`src/rtl/core_pkg.sv`:
```
// Shared definitions for the 8-bit pipelined MIPS core: address width,
// reset vector and the fetch sequencer state encoding.
package core_pkg;

    localparam int unsigned ADDR_W   = 8;
    localparam logic [7:0]  RESET_PC = 8'h00;

    // Encoding is visible on state_o for debug, so the values are fixed.
    typedef enum logic [2:0] {
        BOOT  = 3'd0,
        RUN   = 3'd1,
        STALL = 3'd2,
        FLUSH = 3'd3,
        HALT  = 3'd4
    } fetch_state_t;

endpackage

```
`src/rtl/fetch_sequencer_next_pc.sv`:
```
// Next-address mux: redirect target when a redirect is taken, else pc+1.
// The increment wraps modulo 2^ADDR_W.
module fetch_sequencer_next_pc #(
    parameter int unsigned ADDR_W = 8
) (
    input  logic [ADDR_W-1:0] pc,
    input  logic              redirect,
    input  logic [ADDR_W-1:0] target,
    output logic [ADDR_W-1:0] next_pc
);

    localparam logic [ADDR_W-1:0] ONE = {{(ADDR_W-1){1'b0}}, 1'b1};

    // Select redirect target or sequential successor.
    always_comb begin
        next_pc = redirect ? target : pc + ONE;
    end

endmodule

```
`src/rtl/fetch_sequencer.sv`:
```
// Fetch sequencer: owns the PC, chooses between sequential fetch, branch
// redirect, stall and halt, and produces a registered flush pulse train
// after each redirect. All outputs come straight from flops.
module fetch_sequencer #(
    parameter int unsigned          ADDR_W       = core_pkg::ADDR_W,
    parameter logic [ADDR_W-1:0]    RESET_PC     = core_pkg::RESET_PC,
    parameter int unsigned          FLUSH_CYCLES = 2
) (
    input  logic              clk,
    input  logic              reset_n,
    input  logic              stall_i,
    input  logic              branch_taken_i,
    input  logic [ADDR_W-1:0] branch_target_i,
    input  logic              halt_i,
    output logic [ADDR_W-1:0] pc_o,
    output logic              pc_valid_o,
    output logic              flush_o,
    output logic              halted_o,
    output logic [2:0]        state_o
);

    import core_pkg::*;

    localparam logic [2:0] CNT_LOAD = 3'(FLUSH_CYCLES - 1);

    fetch_state_t      state;
    fetch_state_t      state_next;
    logic [2:0]        cnt;
    logic [2:0]        cnt_next;
    logic [ADDR_W-1:0] pc;
    logic [ADDR_W-1:0] next_pc;
    logic              pc_load;
    logic              redirect;
    logic              valid_next;
    logic              flush_next;
    logic              halted_next;

    fetch_sequencer_next_pc #(
        .ADDR_W (ADDR_W)
    ) u_next_pc (
        .pc       (pc),
        .redirect (redirect),
        .target   (branch_target_i),
        .next_pc  (next_pc)
    );

    // Next-state, PC update enable and next values of the registered outputs.
    always_comb begin
        state_next = state;
        cnt_next   = cnt;
        pc_load    = 1'b0;
        redirect   = 1'b0;
        unique case (state)
            BOOT: begin
                state_next = RUN;
            end
            RUN: begin
                if (branch_taken_i) begin
                    redirect   = 1'b1;
                    pc_load    = 1'b1;
                    cnt_next   = CNT_LOAD;
                    state_next = FLUSH;
                end else if (halt_i) begin
                    state_next = HALT;
                end else if (stall_i) begin
                    state_next = STALL;
                end else begin
                    pc_load = 1'b1;
                end
            end
            STALL: begin
                if (branch_taken_i) begin
                    redirect   = 1'b1;
                    pc_load    = 1'b1;
                    cnt_next   = CNT_LOAD;
                    state_next = FLUSH;
                end else if (!stall_i) begin
                    pc_load    = 1'b1;
                    state_next = RUN;
                end
            end
            FLUSH: begin
                // Inputs here come from squashed instructions and are ignored.
                pc_load = 1'b1;
                if (cnt == 3'd0) begin
                    state_next = RUN;
                end else begin
                    cnt_next = cnt - 3'd1;
                end
            end
            HALT: begin
                state_next = HALT;
            end
            default: begin
                state_next = BOOT;
            end
        endcase
        valid_next  = (state_next == RUN) || (state_next == STALL) ||
                      (state_next == FLUSH);
        flush_next  = (state_next == FLUSH);
        halted_next = (state_next == HALT);
    end

    // State, PC, flush counter and output registers; reset aborts everything.
    always_ff @(posedge clk or negedge reset_n) begin
        if (!reset_n) begin
            state      <= BOOT;
            pc         <= RESET_PC;
            cnt        <= '0;
            pc_valid_o <= 1'b0;
            flush_o    <= 1'b0;
            halted_o   <= 1'b0;
        end else begin
            state      <= state_next;
            cnt        <= cnt_next;
            pc_valid_o <= valid_next;
            flush_o    <= flush_next;
            halted_o   <= halted_next;
            if (pc_load) begin
                pc <= next_pc;
            end
        end
    end

    assign pc_o    = pc;
    assign state_o = state;

endmodule

```
`config.mk`:
```
export PLATFORM = ihp-sg13g2
export DESIGN_NAME = fetch_sequencer
export DESIGN_NICKNAME = d
export VERILOG_FILES = /design/src/rtl/core_pkg.sv /design/src/rtl/fetch_sequencer_next_pc.sv /design/src/rtl/fetch_sequencer.sv
export SDC_FILE = /design/constraint.sdc
export NUM_CORES = 1
export LEC_CHECK = 0
export BUFFER_PORTS_ARGS = -buffer_cell sg13g2_buf_4
export CAP_MARGIN = 20
export CELL_PAD_IN_SITES_DETAIL_PLACEMENT = 0
export CELL_PAD_IN_SITES_GLOBAL_PLACEMENT = 1
export CORE_MARGIN = 20
export CORE_UTILIZATION = 41
export DETAILED_ROUTE_END_ITERATION = 10
export HOLD_SLACK_MARGIN = 0.06
export PLACE_DENSITY = 0.89
export REMOVE_ABC_BUFFERS = 1
export SETUP_SLACK_MARGIN = 0.2
export SLEW_MARGIN = 25
export SYNTH_ARGS = -nofsm -noshare
export SYNTH_HDL_FRONTEND = slang
export SYNTH_SLANG_ARGS = --single-unit
```
`constraint.sdc`:
```
create_clock -name clk -period 1 [get_ports clk]
set_input_delay 0.1 -clock clk [delete_from_list [all_inputs] [get_ports clk]]
set_output_delay 0.1 -clock clk [all_outputs]
set_load 0.03 [all_outputs]
```
==> run metrics, run 1 <==
Static Leak=109 nW; Worst slew margin=89.9%; Core Area=4010 sq um; max-fanout violation count=0; layout cell share with drive strength beyond 1=29.0%; first-pass GRT wire length=6620 um; Internal=2.40 mW; setup TNS=0 ns; routed length per instance=24.4 um; number of max-cap violations=0; Comb pwr share=56.5%; CTS Buffer Depth=2; port bufs=26; sw frac=37.9%; Tmin final=0.998 ns; initial DRC count=143; period utilization=99.8%; Data arrival, critical path=1.06 ns; Cells after Synth=119; worst-path fanout max=6; Die Y=107 um; clock latency at the later pin of the worst-skew pair=0.20 ns; multi-input logic area=880 sq um; # clock sinks=16; R2R Setup Slk=0.002 ns; placed insts=154; peak supply drop=21800 uV; number of antenna violations at the first check in global routing=0; fill count=222; root buffer cell=buf_2; Die X=107 um; RR Startpoint=state_o[1]$_DFF_PN0_; full die area=11400 sq um; HP Class=in2reg; GP Congestion=0.546; grt total ovfl=0; WL final=4460 um; switching pwr=1.46 mW; DR vias/cell=6.08; DR pass1 iterations=4; vias in the first global route=1046; most frequent cells in the layout=31 x buf_1, 26 x buf_4, 15 x o21ai_1; ANT cells=0; Via Count=1112; Cell Pwr Density=1550 nW/um^2; hold endpoint=halted_o$_DFF_PN0_; worst setup margin=0.00224 ns; #FFs+latches synth=16; dpl hpwl=3100 um; Seq/Total Area, Yosys=43.2%; total power=3.86 mW; crit path cell chain=buf_1, buf_2, nand3b_1, or2_1, or3_1, o21ai_1; Residual DRC=0; row count=16; Syn. warnings=1; Setup Slack @ Placement=-0.0166 ns; Post-Syn Area=1820 sq um; total number of H-tree levels=2; final hold slack=0.107 ns; Worst Setup Start Kind=register; Area Growth Syn to Fin=37.5%; Worst path slowest cell=dfrbpq_2; worst setup path class=reg2reg; Hold Startpoint=halt_i; Final ANT Viol Nets=0; Final Max Slew Viols=0; non-filler instance count after layout=183; Worst EP required=1.06 ns; Slew @ Worst Pin=0.252 ns; Reg area=791 sq um; skew final=0.0104 ns; nets=198; largest net degree at the start of global routing=9; Seq pwr share=37.0%; largest cells by area after synthesis=dfrbpq_1 43%, o21ai_1 7.5%, nand3b_1 6.3%; clock network power share=6.4%; Synth cell types=28; Final Core Density=62.3%; # setup viols final=0; Design Area, Final=2500 sq um; Crit path largest cell delay=0.22 ns; Num CTS Buffers=5; IO Pins=27; crit end category=register; top cell type by total area after synthesis=dfrbpq_1; CTS tree=done; Worst R2R End=cnt[1]$_DFFE_PN0P_; CTS clk-pin slew, worst paths=0.05 ns; n_taps=0; status=finished, final reports clean; Post-DP Area=2210 sq um; initial core utilization=45.3%; RSZ-0062 raised after global routing=true; Cells on Worst Hold Path=3; Total Routing Usage GR=5.52%; Hold Fails Final Rpt=0; f_max=1.00 GHz; most common cell after layout, fill and taps aside=buf_1; FF-to-FF path depth=6; mean cell area of the mapped netlist=15.3 sq um; post-synth top area share=43.2%
==> cells by family (layout without fill, tap and decap cells) <==
group           Yosys count  after routing  share of synthesized area (%)
compound gates           35             35                           19.7
mux                       1              1                          0.999
simple gates             45             45                           24.8
flops                    16             16                           43.2
xor+xnor                  2              2                           1.60
buf+inv                  20             84                           9.79
==> registers in the layout, indices dropped and copies added, names as in the netlist <==
| signal | cells |
|---|---|
| cnt | 3 |
| flush_o | 1 |
| halted_o | 1 |
| state_o | 2 |
| pc_valid_o | 1 |
| pc_o | 8 |
==> routing by layer <==
| metal | global-route usage [%] | wire length, um | vias up |
|---|---|---|---|
| Metal1 | - | - | 556 |
| Metal3 | 7.67 | 1760 | 49 |
| Metal5 | 0 | 4 | - |
| Metal4 | 0.350 | 303 | 2 |
| Metal2 | 15.1 | 2390 | 505 |
==> synthesized netlist by cell type, drive strengths merged <==
library cell	number
or3	2
buf	8
nand3b	9
and4	1
xor2	1
or2	2
nor2	3
nand2b	5
nand4	3
inv	12
nor2b	4
nor3	1
and2	2
a221oi	1
nand2	6
and3	1
o21ai	15
a21oi	6
a22oi	10
nand3	6
xnor2	1
mux2	1
dfrbpq	16
a21o	3
==> what timing repair did <==
action	4_1_cts	5_1_grt
hold buffers	1	0
endpoints found under the hold margin	1	0
setup buffers	11	12
resized for setup	13	6
pin swaps	13	19
endpoints found under the setup margin	18	19
==> how the worst max path moves through the flow <==
stage / from / to / slack, ns / depth (start not counted)
2_1_floorplan: state_o[0]$_DFF_PN0_ / pc_o[0]$_DFFE_PN0P_ / -0.16 / 4
3_3_place_gp: state_o[0]$_DFF_PN0_ / pc_o[6]$_DFFE_PN0P_ / 0.05 / 5
3_5_place_dp: state_o[1]$_DFF_PN0_ / pc_o[4]$_DFFE_PN0P_ / -0.02 / 5
4_1_cts: state_o[1]$_DFF_PN0_ / pc_o[4]$_DFFE_PN0P_ / 0.06 / 5
5_1_grt: state_o[1]$_DFF_PN0_ / cnt[1]$_DFFE_PN0P_ / -0.05 / 6
6_report: state_o[1]$_DFF_PN0_ / cnt[1]$_DFFE_PN0P_ / 0.002 / 6
==> area by class of cell <==
type	instances	share of cell area, %
Inverter	12	2.62
Timing Repair Buffer	67	28.6
Clock buffer	5	1.82
Multi-Input combinational cell	83	35.2
Sequential cell	16	31.7
==> critical path, delay by kind of cell, from the launching register on <==
family / cells / cell delay [ns]
buffers and inverters: 2 / 0.17
flip-flops: 1 / 0.22
AND/OR/NAND/NOR: 3 / 0.45
AO/OA/AOI/OAI: 1 / 0.04
==> power by group through the flow <==
stage / logic, mW / registers (mW) / clock network (mW)
5_1_grt: 2.39 / 1.45 / 0.280
4_1_cts: 1.99 / 1.42 / 0.254
6_report: 2.18 / 1.43 / 0.249
2_1_floorplan: 0.834 / 1.65 / 0
3_3_place_gp: 1.74 / 1.41 / 0
3_5_place_dp: 1.77 / 1.42 / 0
Note: power is estimated with default switching activity, not from simulation.
==> run 2: changes to the inputs <==
--- a/config.mk
+++ b/config.mk
@@ -9,7 +9,7 @@
 export CAP_MARGIN = 20
 export CELL_PAD_IN_SITES_DETAIL_PLACEMENT = 0
 export CELL_PAD_IN_SITES_GLOBAL_PLACEMENT = 1
-export CORE_MARGIN = 20
+export CORE_MARGIN = 30
 export CORE_UTILIZATION = 41
 export DETAILED_ROUTE_END_ITERATION = 10
 export HOLD_SLACK_MARGIN = 0.06
==> run 2 against run 1 <==
Setup slack improved by 0.063 ns; maximum frequency increased by 6.7%; wire length shrank 8.6%; critical endpoint is now pc_valid_o$_DFF_PN0_.
==> run metrics, run 2 (same netlist as run 1, synthesis figures left out) <==
status=finished, final reports clean (unchanged); IO Pins=27 (unchanged); f_max=1.07 GHz (was 1.00 GHz); routed length per instance=23.6 um (was 24.4 um); number of max-cap violations=0 (unchanged); Crit path depth=6 (unchanged); Buf/Inv on CP=3 (was 2); Worst EP required=1.06 ns (about the same); Final Core Density=56.7% (was 62.3%); # setup viols final=0 (unchanged); Core Area=4260 sq um (was 4010 sq um); full die area=16000 sq um (was 11400 sq um); row count=17 (was 16); CTS tree=done (unchanged); CP most frequent cell=buf_1; Post-DP Area=2240 sq um (was 2210 sq um); Worst slew margin=90.7% (was 89.9%); Static Leak=130 nW (was 109 nW); Die X=127 um (was 107 um); Area Growth Syn to Fin=33.0% (was 37.5%); Data arrival, critical path=0.99 ns (was 1.06 ns); ANT cells=0 (unchanged); Via Count=1005 (was 1112); Worst Setup Start Kind=register (unchanged); port bufs=26 (unchanged); nets=188 (was 198); worst-path fanout max=7 (was 6); CTS clk-pin slew, worst paths=0.05 ns (about the same); initial core utilization=42.7% (was 45.3%); layout cell share with drive strength beyond 1=31.8% (was 29.0%); clock latency at the later pin of the worst-skew pair=0.19 ns (was 0.20 ns); dpl hpwl=3210 um (was 3100 um); HP Class=in2reg (unchanged); number of antenna violations at the first check in global routing=0 (unchanged); WL final=4080 um (was 4460 um); skew final=0.00866 ns (was 0.0104 ns); peak supply drop=12600 uV (was 21800 uV); Cell Pwr Density=1510 nW/um^2 (was 1550 nW/um^2); R2R Setup Slk=0.06 ns (was 0.002 ns); Crit path largest cell delay=0.20 ns (was 0.22 ns); Critical Path End=pc_valid_o$_DFF_PN0_ (was cnt[1]$_DFFE_PN0P_); grt total ovfl=0 (unchanged); Hold Startpoint=branch_target_i[0] (was halt_i); setup TNS=0 ns (unchanged); # clock sinks=16 (unchanged); non-filler instance count after layout=173 (was 183); Worst path slowest cell=dfrbpq_2 (unchanged); FF-to-FF path depth=6 (unchanged); period utilization=93.5% (was 99.8%); max-fanout violation count=0 (unchanged); max reg flops=8 (unchanged); critical path startpoint=state_o[0]$_DFF_PN0_ (was state_o[1]$_DFF_PN0_); worst setup path class=reg2reg (unchanged); largest net degree at the start of global routing=9 (unchanged); root buffer cell=buf_2 (unchanged); DR pass1 iterations=4 (unchanged); fill count=237 (was 222); total number of H-tree levels=2 (unchanged); first-pass GRT wire length=6330 um (was 6620 um); most frequent cells in the layout=27 x buf_4, 21 x buf_1, 15 x o21ai_1 (was 31 x buf_1, 26 x buf_4, 15 x o21ai_1); GP Congestion=0.528 (was 0.546); Worst R2R End=pc_valid_o$_DFF_PN0_ (was cnt[1]$_DFFE_PN0P_); Design Area, Final=2410 sq um (was 2500 sq um); vias in the first global route=1052 (was 1046); most common cell after layout, fill and taps aside=buf_4 (was buf_1); Hold Fails Final Rpt=0 (unchanged); crit path cell chain=buf_2, nand3b_1, or2_1, buf_1, buf_1, nand4_1 (was buf_1, buf_2, nand3b_1, or2_1, or3_1, o21ai_1); Num CTS Buffers=5 (unchanged); placed insts=158 (was 154); cell class contributing the biggest share of worst-path delay=simple AND/OR/NAND/NOR gates (unchanged); CTS Buffer Depth=2 (unchanged); final hold slack=0.0840 ns (was 0.107 ns); Final ANT Viol Nets=0 (unchanged); RSZ-0062 raised after global routing=true (unchanged); initial DRC count=64 (was 143); hold_buf cts=0 (was 1); Die Y=127 um (was 107 um); DR vias/cell=5.81 (was 6.08); Final Max Slew Viols=0 (unchanged); crit end category=register (unchanged); Tmin final=0.935 ns (was 0.998 ns); n_taps=0 (unchanged); Residual DRC=0 (unchanged); RR Startpoint=state_o[0]$_DFF_PN0_ (was state_o[1]$_DFF_PN0_); Total Routing Usage GR=3.59% (was 5.52%); Slew @ Worst Pin=0.234 ns (was 0.252 ns)
-- run 2: worst min path at each step --
stage	endpoint	slack [ns]	cells past startpoint
2_1_floorplan	cnt[0]$_DFFE_PN0P_	0.20	0
3_3_place_gp	cnt[2]$_DFFE_PN0P_	0.27	2
3_5_place_dp	cnt[2]$_DFFE_PN0P_	0.26	2
4_1_cts	pc_o[0]$_DFFE_PN0P_	0.08	3
5_1_grt	pc_o[0]$_DFFE_PN0P_	0.08	3
6_report	pc_o[0]$_DFFE_PN0P_	0.08	3
-- run 2: report_power, final --
part | internal (mW) | switching [mW] | total, mW
registers | 1.26 | 0.138 | 1.40
logic | 0.938 | 1.08 | 2.01
clock network | 0.0988 | 0.138 | 0.236
total | 2.30 | 1.35 | 3.65
-- run 2: metrics by stage --
| stage | total power, mW | setup WS, ns |
|---|---|---|
| 4_1_cts | 3.60 | 0.0738 |
| 3_5_place_dp | 3.21 | -0.00459 |
| 6_report | 3.65 | 0.0650 |
| 5_1_grt | 3.89 | 0.00723 |
| 3_3_place_gp | 3.19 | 0.0393 |
| 2_1_floorplan | 2.48 | -0.157 |
-- run 2: repair_timing --
item,4_1_cts,5_1_grt
setup endpoints to repair,18,17
pin swaps,11,12
setup buffers,8,2
cloned,0,0
resized for setup,14,7
-- run 2: worst register-to-register path, stage by stage (launching register included) --
cell and delay [ns]:
dfrbpq_2 0.20, buf_2 0.12, nand3b_1 0.12, or2_1 0.17, buf_1 0.09, buf_1 0.07, nand4_1 0.04
-- run 2: routing by layer --
metal   up-vias  track usage [%]  wire [um]
Metal5        -                0          0
Metal2      452             8.55       2060
Metal4        0                0         43
Metal3       12             6.06       1980
Metal1      541                -          -
-- run 2: layout make-up --
class / count / area (sq um) / area share [%]
multi-input combinational: 83 / 889 / 36.8
inverter: 12 / 65.3 / 2.70
sequential: 16 / 789 / 32.7
timing repair buffer: 57 / 626 / 25.9
clock buffer: 5 / 45.4 / 1.88
